[src/rtl/stage5_writeback_pkg.sv]
// Shared types and constants for the writeback stage: decoded-instruction layout,
// memory->writeback beat payload, load/CSR funct3 codes and counter CSR addresses.
package stage5_writeback_pkg;

  localparam int unsigned REGISTER_WIDTH = 32;
  localparam int unsigned COUNTER_WIDTH  = 64;

  typedef enum logic [6:0] {
    OP_LOAD   = 7'b0000011,
    OP_IMM    = 7'b0010011,
    OP_AUIPC  = 7'b0010111,
    OP_STORE  = 7'b0100011,
    OP_OP     = 7'b0110011,
    OP_LUI    = 7'b0110111,
    OP_BRANCH = 7'b1100011,
    OP_JALR   = 7'b1100111,
    OP_JAL    = 7'b1101111,
    OP_SYSTEM = 7'b1110011
  } opcode_e;

  localparam logic [2:0] F3_LB  = 3'b000;
  localparam logic [2:0] F3_LH  = 3'b001;
  localparam logic [2:0] F3_LW  = 3'b010;
  localparam logic [2:0] F3_LBU = 3'b100;
  localparam logic [2:0] F3_LHU = 3'b101;
  localparam logic [2:0] CSRRS  = 3'b010;

  typedef enum logic [11:0] {
    CSR_CYCLE    = 12'hC00,
    CSR_TIME     = 12'hC01,
    CSR_INSTRET  = 12'hC02,
    CSR_CYCLEH   = 12'hC80,
    CSR_TIMEH    = 12'hC81,
    CSR_INSTRETH = 12'hC82
  } csr_address_e;

  typedef struct packed {
    logic [31:0] i_type;
  } immediate_t;

  typedef struct packed {
    opcode_e    opcode;
    logic [4:0] rd;
    logic [2:0] funct3;
    logic [4:0] rs1;
    logic [4:0] rs2;
    logic [6:0] funct7;
    immediate_t immediate;
  } decoded_instruction_t;

  typedef struct packed {
    decoded_instruction_t              decoded_instruction;
    logic [REGISTER_WIDTH-1:0]         alu_result;
    logic [REGISTER_WIDTH-1:0]         data_from_memory;
    logic [REGISTER_WIDTH-1:0]         branch_target;
  } mem_wb_tdata_t;

endpackage

[src/rtl/stage5_writeback_if.sv]
// AXI-stream style memory->writeback beat channel.
interface stage5_writeback_if;
  import stage5_writeback_pkg::*;

  mem_wb_tdata_t tdata;
  logic          tvalid;
  logic          tready;

  modport master (output tdata, output tvalid, input tready);
  modport slave  (input tdata, input tvalid, output tready);
endinterface

[src/rtl/stage5_writeback_load_extend.sv]
// Load lane selection and sign/zero extension, plus misalignment detection.
module stage5_writeback_load_extend
  import stage5_writeback_pkg::*;
(
  input  logic [2:0]                funct3,
  input  logic [1:0]                addr,
  input  logic [REGISTER_WIDTH-1:0] word,
  output logic [REGISTER_WIDTH-1:0] value,
  output logic                      misaligned
);

  logic [7:0]  byte_lane;
  logic [15:0] half_lane;

  always_comb begin
    case (addr)
      2'd0:    byte_lane = word[7:0];
      2'd1:    byte_lane = word[15:8];
      2'd2:    byte_lane = word[23:16];
      default: byte_lane = word[31:24];
    endcase
    half_lane = addr[1] ? word[31:16] : word[15:0];
  end

  always_comb begin
    value      = word;
    misaligned = 1'b0;
    case (funct3)
      F3_LB:  value = {{(REGISTER_WIDTH-8){byte_lane[7]}}, byte_lane};
      F3_LBU: value = {{(REGISTER_WIDTH-8){1'b0}}, byte_lane};
      F3_LH: begin
        value      = {{(REGISTER_WIDTH-16){half_lane[15]}}, half_lane};
        misaligned = addr[0];
      end
      F3_LHU: begin
        value      = {{(REGISTER_WIDTH-16){1'b0}}, half_lane};
        misaligned = addr[0];
      end
      F3_LW:  misaligned = (addr != 2'b00);
      default: ;
    endcase
  end

endmodule

[src/rtl/stage5_writeback.sv]
// Final pipeline stage: selects the writeback value, retires instructions and owns
// the cycle/instret counters that back the rdcycle/rdinstret CSR reads.
module stage5_writeback
  import stage5_writeback_pkg::*;
(
  input  logic                      clk,
  input  logic                      rst,
  stage5_writeback_if.slave         axis_memory_to_writeback,
  output logic                      regfile_write_enable,
  output logic [4:0]                regfile_write_address,
  output logic [REGISTER_WIDTH-1:0] regfile_write_data,
  output logic                      retired,
  output logic                      load_misaligned,
  output logic [COUNTER_WIDTH-1:0]  cycle_count,
  output logic [COUNTER_WIDTH-1:0]  instret_count
);

  logic                      accept;
  opcode_e                   opcode;
  logic [2:0]                funct3;
  logic [4:0]                rd;
  logic [4:0]                rs1;
  logic [11:0]               csr_addr;
  logic [REGISTER_WIDTH-1:0] alu_result;
  logic [REGISTER_WIDTH-1:0] mem_word;
  logic [REGISTER_WIDTH-1:0] load_value;
  logic                      load_bad;
  logic [REGISTER_WIDTH-1:0] csr_value;
  logic [REGISTER_WIDTH-1:0] result;
  logic                      writes;
  logic                      retire;
  logic                      misalign;

  assign axis_memory_to_writeback.tready = !rst;
  assign accept     = axis_memory_to_writeback.tvalid && !rst;
  assign opcode     = axis_memory_to_writeback.tdata.decoded_instruction.opcode;
  assign funct3     = axis_memory_to_writeback.tdata.decoded_instruction.funct3;
  assign rd         = axis_memory_to_writeback.tdata.decoded_instruction.rd;
  assign rs1        = axis_memory_to_writeback.tdata.decoded_instruction.rs1;
  assign csr_addr   = axis_memory_to_writeback.tdata.decoded_instruction.immediate.i_type[11:0];
  assign alu_result = axis_memory_to_writeback.tdata.alu_result;
  assign mem_word   = axis_memory_to_writeback.tdata.data_from_memory;

  stage5_writeback_load_extend u_load_extend (
    .funct3     (funct3),
    .addr       (alu_result[1:0]),
    .word       (mem_word),
    .value      (load_value),
    .misaligned (load_bad)
  );

  // CSR reads see the counters as registered before the accepting edge.
  always_comb begin
    csr_value = '0;
    case (csr_addr)
      CSR_CYCLE, CSR_TIME:   csr_value = cycle_count[REGISTER_WIDTH-1:0];
      CSR_CYCLEH, CSR_TIMEH: csr_value = cycle_count[COUNTER_WIDTH-1:REGISTER_WIDTH];
      CSR_INSTRET:           csr_value = instret_count[REGISTER_WIDTH-1:0];
      CSR_INSTRETH:          csr_value = instret_count[COUNTER_WIDTH-1:REGISTER_WIDTH];
      default:               csr_value = '0;
    endcase
  end

  always_comb begin
    result   = alu_result;
    writes   = 1'b0;
    retire   = 1'b0;
    misalign = 1'b0;
    if (accept) begin
      writes = 1'b1;
      retire = 1'b1;
      case (opcode)
        OP_LOAD: begin
          result = load_value;
          if (load_bad) begin
            writes   = 1'b0;
            retire   = 1'b0;
            misalign = 1'b1;
          end
        end
        OP_STORE, OP_BRANCH: writes = 1'b0;
        OP_SYSTEM: begin
          if (funct3 == CSRRS && rs1 == 5'd0) result = csr_value;
          else                                writes = 1'b0;
        end
        default: ;
      endcase
      if (rd == 5'd0) writes = 1'b0;
    end
  end

  always_ff @(posedge clk) begin
    if (rst) begin
      regfile_write_enable  <= 1'b0;
      regfile_write_address <= '0;
      regfile_write_data    <= '0;
      retired               <= 1'b0;
      load_misaligned       <= 1'b0;
      cycle_count           <= '0;
      instret_count         <= '0;
    end else begin
      regfile_write_enable  <= writes;
      regfile_write_address <= rd;
      regfile_write_data    <= result;
      retired               <= retire;
      load_misaligned       <= misalign;
      cycle_count           <= cycle_count + COUNTER_WIDTH'(1);
      instret_count         <= instret_count + COUNTER_WIDTH'(retire);
    end
  end

endmodule

[src/flat_wrapper.sv]
// flat-port wrapper written by rule: the top's interface ports become plain ports
module stage5_writeback_flat import stage5_writeback_pkg::*;
  (clk, rst, regfile_write_enable, regfile_write_address, regfile_write_data, retired, load_misaligned, cycle_count, instret_count, axis_memory_to_writeback_tdata, axis_memory_to_writeback_tvalid, axis_memory_to_writeback_tready);
  stage5_writeback_if axis_memory_to_writeback_i ();
  input  logic clk;
  input  logic rst;
  output logic regfile_write_enable;
  output logic [4:0] regfile_write_address;
  output logic [REGISTER_WIDTH-1:0] regfile_write_data;
  output logic retired;
  output logic load_misaligned;
  output logic [COUNTER_WIDTH-1:0] cycle_count;
  output logic [COUNTER_WIDTH-1:0] instret_count;
  input wire logic [$bits(axis_memory_to_writeback_i.tdata)-1:0] axis_memory_to_writeback_tdata;
  input wire logic [$bits(axis_memory_to_writeback_i.tvalid)-1:0] axis_memory_to_writeback_tvalid;
  output wire logic [$bits(axis_memory_to_writeback_i.tready)-1:0] axis_memory_to_writeback_tready;
  assign axis_memory_to_writeback_i.tdata = axis_memory_to_writeback_tdata;
  assign axis_memory_to_writeback_i.tvalid = axis_memory_to_writeback_tvalid;
  assign axis_memory_to_writeback_tready = axis_memory_to_writeback_i.tready;
  stage5_writeback u_core (.clk(clk), .rst(rst), .axis_memory_to_writeback(axis_memory_to_writeback_i), .regfile_write_enable(regfile_write_enable), .regfile_write_address(regfile_write_address), .regfile_write_data(regfile_write_data), .retired(retired), .load_misaligned(load_misaligned), .cycle_count(cycle_count), .instret_count(instret_count));
endmodule
[config.mk]
export PLATFORM = ihp-sg13g2
export DESIGN_NAME = stage5_writeback_flat
export DESIGN_NICKNAME = d
export VERILOG_FILES = /design/src/rtl/stage5_writeback_pkg.sv /design/src/rtl/stage5_writeback_if.sv /design/src/rtl/stage5_writeback_load_extend.sv /design/src/rtl/stage5_writeback.sv /design/src/flat_wrapper.sv
export SDC_FILE = /design/constraint.sdc
export NUM_CORES = 1
export LEC_CHECK = 0
export BUFFER_PORTS_ARGS = -buffer_cell sg13g2_buf_4
export CAP_MARGIN = 20
export CELL_PAD_IN_SITES_DETAIL_PLACEMENT = 1
export CELL_PAD_IN_SITES_GLOBAL_PLACEMENT = 1
export CORE_MARGIN = 17
export CORE_UTILIZATION = 41
export DETAILED_ROUTE_END_ITERATION = 6
export PLACE_DENSITY_LB_ADDON = 0.1
export SETUP_SLACK_MARGIN = 0.05
export SKIP_LAST_GASP = 1
export SLEW_MARGIN = 20
export SYNTH_ARGS = -nofsm -noshare
export SYNTH_HDL_FRONTEND = slang
export SYNTH_SLANG_ARGS = --single-unit
[constraint.sdc]
create_clock -name clk -period 1.95 [get_ports clk]
set_input_delay 0.0975 -clock clk [delete_from_list [all_inputs] [get_ports clk]]
set_output_delay 0.0975 -clock clk [all_outputs]
set_load 0.02 [all_outputs]
After elaboration in Yosys (flattened, before gate mapping). Index checks and enable logic that the tools add are counted. W data, S select, Z words.

Flip-flop bits (word level): 168. Input port bits: 163. Logic and storage cells: 55.

Add/sub/neg operators: 2. Equality and inequality tests: 16. Mux-type cells: 14. Bitwise logic cells: 2. Reduce and logical (&&, ||, !) cells: 14.

Operators by type and width (count): $pmux W32 S4 (2); $eq A12 B12 Y1 const B (6); $add A64 B1 Y64 (1); $add A64 B1 Y64 const B (1); $mux W32 (2); $pmux W32 S2 (1); $pmux W8 S3 (1); $mux W16 (1); $eq A7 B7 Y1 const B (2); $logic_not A5 Y1 (2); $reduce_or A2 Y1 (4); $eq A7 B2 Y1 const B (1); $eq A7 B6 Y1 const B (1); $eq A3 B3 Y1 const B (2); $reduce_or A3 Y1 (2); $mux W1 (5); $eq A3 B1 Y1 const B (1); $eq A3 B2 Y1 const B (1); $logic_not A3 Y1 (1); $pmux W1 S3 (1); $eq A2 B1 Y1 const B (1); $eq A2 B2 Y1 const B (1); $logic_and A1 B1 Y1 (2); $logic_not A2 Y1 (1); 4 further kinds (5).

Logic depth before layout (Yosys ltp). Gate-level depths: netlist (run 1).

Depth in word-level cells: 7. Gate-level depth with buffers: 11.

Cells and area by module. Synthesis (run 1) repeated with hierarchy kept, for this count alone.

Cells, all modules: 1399. Area, all modules: 20497.0 µm².

Modules (own cells, without submodules): stage5_writeback (times used 1, cells each 1252, area an instance 18975.6 µm², seq. area each 8230.1 µm²); stage5_writeback_load_extend (times used 1, cells each 147, area an instance 1521.4 µm², seq. area each 0.0 µm²).

Least setup slack after synthesis (run 1). No wires, ideal clock.

Kind: reg-to-reg. From: register u_core.cycle_count[0]. To: register u_core.cycle_count[46]. Library setup time: 0.125 ns. Arrival: 1.474 ns. Data required time: 1.825 ns. Path slack: 0.351 ns. Cell stages (with the launch flop): 10. Path buffers: 3. Clock period less this slack: 1.599 ns. Cells stage by stage: dfrbpq_1 -> buf_8 -> and4_1 -> buf_8 -> nand4_1 -> nor4_2 -> nand4_1 -> buf_4 -> or3_1 -> a21oi_2.

Cells in the longest elaborated chain, start to end: 1.

Ends and longest elaborated chain: from (decl) (RTL line stage5_writeback.sv:14) `output logic [COUNTER_WIDTH-1:0] cycle_count,`; from (signal assigned) (RTL line stage5_writeback.sv:107) `cycle_count <= cycle_count + COUNTER_WIDTH'(1);`; $add A64 B1 Y64 (RTL line stage5_writeback.sv:107).

No other way between the ends. A chain may end at the register's enable or synchronous reset.

Worst setup path after layout (run 1).
From: register u_core.cycle_count[3]. To: register u_core.cycle_count[20].

The elaborated chain is that of the path after synthesis.

==> flow_metrics.tcl, run 1 <==
set metrics [dict create \
    synth_warnings 1 \
    synth_top_area_cell "dfrbpq_1" \
    nWellTaps 0 \
    yosysMostFrequentCell "dfrbpq_1" \
    syn_area_um2 18700 \
    reg2reg_slack_ps 200 \
    syn_to_final_growth_pct 39.7 \
    clk_pin_slew_worst_paths_ps 30 \
    tightestPinTransition_ps 465 \
    port_buffers 267 \
    drive_gt1_frac 0.194 \
    synth_seq_area_share 0.441 \
    grt_usage 0.126 \
    slew_headroom 0.814 \
    finClkSkew_ps 8.16 \
    wirelength_mm 59.4 \
    wl_metal3_mm 27.0 \
    wl_metal2_mm 30.0 \
    cp-start-kind "flip-flop" \
    synth_top_area_share 0.441 \
    finalCritPeriodShare 0.899 \
    synth.distinct_cells 35 \
    period_needed_ps 1750 \
    holdCritStartpoint "axis_memory_to_writeback_tdata[82]" \
    crit_path_max_fanout 5 \
    die_area_um2 61200 \
    nNetsFinal 1919 \
    cts.sinks 168 \
    clock_latency_ps 370 \
    htreeDepth 5 \
    cts_buffers 49 \
    setup_ws_ps 197 \
    grt_pass1_vias 10800 \
    violations "fanout limit" \
    r2r_start "u_core.cycle_count[3]$_SDFF_PP0_" \
    drv_fanout 1 \
    cts_root_buf "buf_8" \
    maxSlewViolCount 0 \
    antenna_found_initial 0 \
    die_w_um 247 \
    core_area_um2 44200 \
    peakVddDrop_uv 5200 \
    setup_viol 0 \
    whs_ps 28.2 \
    start_util 0.422 \
    ys_ff_latch 168 \
    p_leak_nw 1140 \
    dp_hpwl_mm 47.8 \
    synthTopCellsByCount "dfrbpq_1, nor2_1, buf_1" \
    p_per_area_nw_per_um2 345 \
    grt_max_degree 17 \
    synthTopCellsByArea "dfrbpq_1, nor2_1, xor2_1" \
    critPathCaptureType "flip-flop" \
    rsz0062_at_grt "false" \
    die_h_um 247 \
    synth_area_per_cell_um2 15.5 \
    wl_per_cell_um 33.7 \
    drt_pass1_iterations 5 \
    ant_nets 0 \
    detail_route.vias_per_cell 6.00 \
    grt_pass1_wl_mm 86.4 \
    cts_buffer_depth 3 \
    gp_congestion 0.545 \
    worstPathArrival_ps 2000 \
    dp_worst_setup_slack_ps 76.9 \
    grt-ovfl-total 0 \
    status "finished with violations" \
    syn_inst 1202 \
    total_power_w 0.00899 \
    io_pins 332 \
    rows 55 \
    cts_tree "done" \
    cp.required_ps 2200 \
    drc 0 \
    crit_type "flip-flop to flip-flop" \
    route.metal4.wl_mm 2.39 \
    hold_path.class "primary input to flip-flop" \
    cap_violations 0 \
    crit_start "u_core.cycle_count[3]$_SDFF_PP0_" \
    synth-main-ff-cell "dfrbpq_1" \
    antennaDiodeCount 0 \
    utilization 0.590 \
    hold_viol 0 \
    setup-tns-final_ps 0 \
    vias 10600 \
    dr.first_iter.drc_count 732 \
    fmax_ghz 0.570 \
]
-- state kept, by name, indices dropped and copies added, names as in the netlist --
signal,flops
u_core.cycle_count,64
u_core.load_misaligned,1
u_core.instret_count,64
u_core.regfile_write_data,32
u_core.retired,1
u_core.regfile_write_enable,1
u_core.regfile_write_address,5
-- final cells by class --
| class | count | area [um^2] |
|---|---|---|
| fill | 2960 | 18100 |
| multi-input combinational | 866 | 9180 |
| sequential | 168 | 8230 |
| timing repair buffer | 456 | 5630 |
| clock buffer | 49 | 1500 |
| tie | 168 | 1220 |
| inverter | 47 | 256 |
| clock inverter | 8 | 43.5 |
-- critical path, stage by stage (launching register included) --
cell and delay [ps]:
dfrbpq_1 240, and4_1 250, nand4_1 280, nor4_2 180
buf_2 150, buf_1 160, nand4_1 180, xor2_1 140
nor2_1 60
-- path summary, 6_finish.rpt --
check	to	depth (start not counted)
worst max-delay path	u_core.cycle_count[20]$_SDFF_PP0_	8
worst min-delay path	u_core.regfile_write_data[18]$_SDFF_PP0_	3
worst max register to register	u_core.cycle_count[20]$_SDFF_PP0_	8
worst min register to register	u_core.cycle_count[45]$_SDFF_PP0_	2
-- layer usage --
metal	track usage	vias up	share of wire
Metal3	0.202	292	0.45
Metal4	0.00234	8	0.040
Metal5	0	-	0.00062
Metal2	0.311	4981	0.50
Metal1	-	5288	-
-- repair_timing --
item	4_1_cts	5_1_grt
resized for setup	0	2
endpoints found under the hold margin	33	0
hold buffers	39	0
setup buffers	0	8
endpoints found under the setup margin	0	43
-- metrics by stage --
step                      instances  area (um^2)
after floorplan                1369        19900
after global placement         1658        23800
after detailed placement       1658        23800
after CTS                      1754        26000
after global routing           1762        26100
final                          1762        26100
-- cell families (layout without fill, tap and decap cells) --
family,Yosys count,in the layout,share of synthesized area
and+or+nand+nor,497,497,0.246
AOI/OAI and AO/OA,228,228,0.125
DFF,168,168,0.441
buffers and inverters,167,560,0.0667
xor gates and xnor gates,90,90,0.0700
muxes,51,51,0.0517
other,1,168,0.000389
-- layout by cell type (no fill, tap or decap), drive strengths merged, types with 23 or more instances in the layout --
cell type	synthesis	routed
buf	120	466
dfrbpq	168	168
tiehi	1	168
nor2	138	138
a22oi	71	71
o21ai	71	71
nand4	65	65
nand2	65	65
xor2	62	62
a21oi	60	60
inv	47	55
mux2	49	49
nand3	44	44
dlygate4sd3	0	39
nor2b	36	36
and2	34	34
xnor2	28	28
nor3	26	26
or3	23	23
-- report_power, final --
group / switching, W / internal, W / total (W)
Sequential: 0.0000169 / 0.00472 / 0.00473
Combinational: 0.000304 / 0.000283 / 0.000587
Clock: 0.00122 / 0.00245 / 0.00367
Total: 0.00155 / 0.00745 / 0.00899
No activity file was read; power rests on OpenSTA's default activity.
==> run 2: changes to the inputs <==
CORE_UTILIZATION = 42   (was 41)
SYNTH_HIERARCHICAL = 1   (was not set)
==> run 2 against run 1 <==
The flow still finishes with violations (fanout limit). Sequential share of layout area fell by 1.6 points. Cell count grew 10%. Die area up 6.2%. Final area increased by 5.3%. Critical path depth shrank 1. First-iteration DRC count rose by 5.1%. Core utilization fell by 1.1 points. Clock power about the same. Non-clock buffer count rose by 2. Register-to-register slack hardly changed. Critical path type unchanged. Critical endpoint is now u_core/instret_count[44]$_SDFF_PP0_.
==> flow_metrics.tcl, run 2 <==
set metrics [dict create \
    status "finished with violations" \
    violations "fanout limit" \
    finClkSkew_ps 14.6 \
    core_area_um2 47500 \
    postPlaceCellArea_um2 25700 \
    grt_usage 0.124 \
    path_buf_inv 2 \
    antenna_found_initial 0 \
    crit_chain "nand4_1, nor4_2, buf_1, buf_1, nand3_1, o21ai_1, a21oi_1" \
    setup_viol 0 \
    drt_pass1_iterations 4 \
    intPower_w 0.00744 \
    grt_pass1_vias 12200 \
    final_cell_mix "buf_4, dfrbpq_1, tiehi" \
    yosysMostFrequentCell "dfrbpq_1" \
    cp-start-kind "flip-flop" \
    worstPathArrival_ps 1990 \
    rows 57 \
    rsz0062_at_grt "false" \
    crit_type "flip-flop to flip-flop" \
    drc 0 \
    hold_depth 4 \
    cts_root_buf "buf_8" \
    ys_ff_latch 168 \
    grt-ovfl-total 0 \
    synth_seq_area_share 0.402 \
    cp.depth 7 \
    utilization 0.578 \
    reg_top3 "u_core/cycle_count x64, u_core/instret_count x64, u_core/regfile_write_data x32" \
    synth_area_per_cell_um2 14.7 \
    dp_hpwl_mm 50.4 \
    cp.required_ps 2200 \
    combinationalPowerShare 0.066 \
    cap_violations 0 \
    swShare 0.174 \
    reg2reg_slack_ps 200 \
    dr.first_iter.drc_count 769 \
    die_w_um 255 \
    placed_cells_incl_taps 1872 \
    hold_viol 0 \
    nWellTaps 0 \
    cpMostUsedCell "buf_1" \
    antennaDiodeCount 0 \
    setup-tns-final_ps 0 \
    timing.rr.end "u_core/instret_count[44]$_SDFF_PP0_" \
    hold_path.class "primary input to flip-flop" \
    nNetsFinal 2100 \
    r2r_start "u_core/instret_count[28]$_SDFF_PP0_" \
    hold_path_end "u_core/regfile_write_data[9]$_SDFF_PP0_" \
    synth_top_area_cell "dfrbpq_1" \
    period_needed_ps 1750 \
    start_util 0.432 \
    wirelength_mm 62.2 \
    peakVddDrop_uv 10700 \
    synth-main-ff-cell "dfrbpq_1" \
    io_pins 332 \
    syn_inst 1399 \
    grt_max_degree 17 \
    p_per_area_nw_per_um2 328 \
    grt_pass1_wl_mm 92.4 \
    synth_warnings 5 \
    clockPowerShare 0.409 \
    synth_top_area_share 0.402 \
    wl_per_cell_um 32.0 \
    die_h_um 255 \
    syn_to_final_growth_pct 33.9 \
    maxSlewViolCount 0 \
    vias 11700 \
    cts_buffers 49 \
    htreeDepth 5 \
    finalCritPeriodShare 0.896 \
    critPathCaptureType "flip-flop" \
    holdCritStartpoint "axis_memory_to_writeback_tdata[73]" \
    crit_path_max_fanout 7 \
    drive_gt1_frac 0.191 \
    syn_area_um2 20500 \
    gp_congestion 0.599 \
    max_stage_delay_ps 410 \
    p_leak_nw 1240 \
    final_common_cell "buf_4" \
    postLayoutCellArea_um2 27500 \
    cts_buffer_depth 3 \
    fmax_ghz 0.572 \
    synthTopCellsByCount "dfrbpq_1, o21ai_1, nor2_1" \
    synthTopCellsByArea "dfrbpq_1, o21ai_1, nor2_1" \
    cts.sinks 168 \
    port_buffers 267 \
    cts_tree "done" \
    seqPwrFrac 0.525 \
    drv_fanout 1 \
    worstRegToRegCells 7 \
    detail_route.vias_per_cell 6.04 \
    die_area_um2 65000 \
    ant_nets 0 \
    stdcell_count 1943 \
    clock_latency_ps 380 \
    slowest_stage "nor4_2" \
    synth.distinct_cells 40 \
    tightestPinTransition_ps 475 \
    p_switching_w 0.00156 \
    cp_top_family "simple AND/OR/NAND/NOR gates" \
    slew_headroom 0.811 \
    clk_pin_slew_worst_paths_ps 30 \
    total_power_w 0.00901 \
]
run 2: metrics by stage:
stage / hold WS, ps / worst slack, ps
2_1_floorplan: 188 / 470
3_3_place_gp: 254 / 289
3_5_place_dp: 256 / 224
4_1_cts: 1.31 / 161
5_1_grt: 6.71 / 61.2
6_report: 25.2 / 203
run 2: worst reg2reg max path: cells and delay by family, from the launching register on:
family          cells  stage delay (ps)
simple gates        3              740
buf+inv             2              400
flops               1              260
compound gates      2              200
run 2: cells by family after synthesis:
| family | share of synthesized area |
|---|---|
| DFF | 0.402 |
| muxes | 0.0258 |
| buffers and inverters | 0.0727 |
| AOI/OAI and AO/OA | 0.161 |
| and+or+nand+nor | 0.307 |
| other | 0.000354 |
| xor gates and xnor gates | 0.0319 |
run 2: routing by layer:
metal	routed length, um	GRT usage
Metal5	4	0
Metal4	2120	0.00419
Metal3	27900	0.199
Metal2	32100	0.304
run 2: how the worst max path moves through the flow:
stage | startpoint | endpoint
floorplan | u_core/cycle_count[10]$_SDFF_PP0_ | u_core/cycle_count[50]$_SDFF_PP0_
global placement | axis_memory_to_writeback_tdata[145] | u_core/instret_count[49]$_SDFF_PP0_
detailed placement | u_core/cycle_count[13]$_SDFF_PP0_ | u_core/cycle_count[55]$_SDFF_PP0_
CTS | u_core/cycle_count[13]$_SDFF_PP0_ | u_core/cycle_count[51]$_SDFF_PP0_
global route | u_core/instret_count[27]$_SDFF_PP0_ | u_core/instret_count[44]$_SDFF_PP0_
finish | u_core/instret_count[28]$_SDFF_PP0_ | u_core/instret_count[44]$_SDFF_PP0_
run 2: repair_timing:
item / CTS / global route
setup buffers: 0 / 3
hold buffers: 11 / 0
gates resized for setup: 0 / 0
endpoints found under the setup margin: 0 / 1
endpoints found under the hold margin: 13 / 0
run 2: final cells by class:
| cell class | count | area [um^2] |
|---|---|---|
| Clock buffer | 49 | 1500 |
| Clock inverter | 8 | 43.5 |
| Fill cell | 3276 | 20000 |
| Inverter | 43 | 236 |
| Multi-Input combinational cell | 1049 | 10800 |
| Sequential cell | 168 | 8230 |
| Tie cell | 168 | 1220 |
| Timing Repair Buffer | 458 | 5450 |
run 2: power by group through the flow:
| stage | registers (W) | clock network [W] | logic (W) |
|---|---|---|---|
| 6_report | 0.00473 | 0.00369 | 0.000591 |
| 5_1_grt | 0.00473 | 0.00388 | 0.000642 |
| 4_1_cts | 0.00473 | 0.00372 | 0.000582 |
| 3_5_place_dp | 0.00477 | 0 | 0.000565 |
| 3_3_place_gp | 0.00477 | 0 | 0.000550 |
| 2_1_floorplan | 0.00479 | 0 | 0.000280 |
==> run 3: changes to the inputs <==
CORE_MARGIN = 20   (was 17)
==> run 3 against run 2 <==
The flow still finishes with violations (fanout limit). Combinational power fell by 2%. Clock power barely moved. Critical path depth rose by 2. Non-clock buffer count fell by 6. Global-route usage fell by 0.50 points. Worst setup slack got worse by 59 ps. Cell count fell by 0.31%. Wire length rose by 1.4%. Worst hold slack got worse by 1.6 ps. Maximum frequency fell by 3.3%. Core utilization fell by 0.11 points. First-iteration DRC count rose by 2.6%. Critical path type unchanged. Largest cell class unchanged.
==> flow_metrics.tcl, run 3 (synthesis results as in run 2) <==
set metrics [dict create \
    crit_path_max_fanout 8 \
    cts_buffers 49 \
    postLayoutCellArea_um2 27400 \
    gp_congestion 0.596 \
    die_area_um2 68100 \
    maxSlewViolCount 0 \
    crit_type "flip-flop to flip-flop" \
    fmax_ghz 0.554 \
    grt-ovfl-total 0 \
    slew_headroom 0.838 \
    drc 0 \
    clock_latency_ps 380 \
    setup_viol 0 \
    grt_max_degree 17 \
    peakVddDrop_uv 7350 \
    rsz0062_at_grt "false" \
    rows 57 \
    hold_viol 0 \
    grt_pass1_vias 12300 \
    detail_route.vias_per_cell 6.10 \
    status "finished with violations" \
    core_area_um2 47500 \
    drv_fanout 1 \
    period_needed_ps 1810 \
    clk_pin_slew_worst_paths_ps 30 \
    htreeDepth 5 \
    antenna_found_initial 0 \
    drt_pass1_iterations 5 \
    final_common_cell "buf_4" \
    worstPathArrival_ps 2060 \
    fillCellCount 3234 \
    nWellTaps 0 \
    finClkSkew_ps 17.4 \
    reg_top3 "u_core/cycle_count x64, u_core/instret_count x64, u_core/regfile_write_data x32" \
    final_cell_mix "buf_4, dfrbpq_1, tiehi" \
    nNetsFinal 2094 \
    port_buffers 267 \
    start_util 0.432 \
    drive_gt1_frac 0.193 \
    cts.sinks 168 \
    critPathCaptureType "flip-flop" \
    hold_path.class "primary input to flip-flop" \
    cp-start-kind "flip-flop" \
    die_w_um 261 \
    cts_root_buf "buf_8" \
    antennaDiodeCount 0 \
    cts_buffer_depth 3 \
    regArea_um2 8230 \
    wirelength_mm 63.1 \
    setup-tns-final_ps 0 \
    cap_violations 0 \
    cts_tree "done" \
    finalCritPeriodShare 0.926 \
    dr.first_iter.drc_count 789 \
    placed_cells_incl_taps 1867 \
    die_h_um 261 \
    syn_to_final_growth_pct 33.7 \
    p_leak_nw 1240 \
    multi_input_area_um2 10800 \
    ant_nets 0 \
    p_per_area_nw_per_um2 329 \
    tightestPinTransition_ps 406 \
    grt_pass1_wl_mm 93.1 \
    postPlaceCellArea_um2 25700 \
    stdcell_count 1937 \
    total_power_w 0.00901 \
    wl_per_cell_um 32.6 \
    vias 11800 \
    cp.required_ps 2200 \
    io_pins 332 \
    dp_hpwl_mm 51.1 \
    violations "fanout limit" \
    grt_usage 0.119 \
]
-- run 3: timing repair --
item                                    in CTS  in global routing
pin swaps                                    2                  5
hold buffers                                 9                  0
gates resized for setup                      0                  2
hold endpoints to repair                    12                  0
setup buffers                                1                  3
endpoints found under the setup margin       1                 26
-- run 3: path summary, 6_finish.rpt --
kind                                       start                                  endpoint  slack [ps]  depth (start not counted)
max           u_core/instret_count[9]$_SDFF_PP0_       u_core/instret_count[51]$_SDFF_PP0_         140                          9
min           axis_memory_to_writeback_tdata[78]  u_core/regfile_write_data[14]$_SDFF_PP0_          20                          4
max reg2reg   u_core/instret_count[9]$_SDFF_PP0_       u_core/instret_count[51]$_SDFF_PP0_         140                          9
min reg2reg  u_core/instret_count[24]$_SDFF_PP0_       u_core/instret_count[24]$_SDFF_PP0_         350                          2
-- run 3: report_power, final --
group	internal [W]	switching (W)	total, W
clock	0.00245	0.00124	0.00369
combinational	0.000275	0.000305	0.000580
sequential	0.00471	0.0000184	0.00473
-- run 3: per-stage QoR --
stage | util | setup WS, ps | hold WS [ps]
floorplan | - | 470 | 188
global placement | 0.540 | 79.4 | 253
detailed placement | 0.540 | 43.7 | 256
CTS | 0.576 | 69.4 | 4.08
global route | 0.577 | 2.72 | 4.87
finish | 0.577 | 144 | 23.6
-- run 3: final cells by class --
class	instances	area share
clock inverters	8	0.00159
inverters	43	0.00861
multi-input cells	1049	0.393
repair buffers	452	0.197
tie cells	168	0.0445
clock buffers	49	0.0549
flip-flops and latches	168	0.300
-- run 3: metal layers --
metal | track usage | up-vias | wire, um
Metal3 | 0.193 | 299 | 28500
Metal2 | 0.292 | 5544 | 32700
Metal1 | - | 5967 | -
Metal5 | 0 | - | 48
Metal4 | 0.00240 | 4 | 1880
-- run 3: critical path, stage by stage (launching register included) --
cell and delay, ps:
dfrbpq_1 280, nand4_1 170, buf_4 120, nor4_2 190, nand4_1 290, buf_8 160, buf_4 100, buf_1 130
or3_1 170, a21oi_1 80
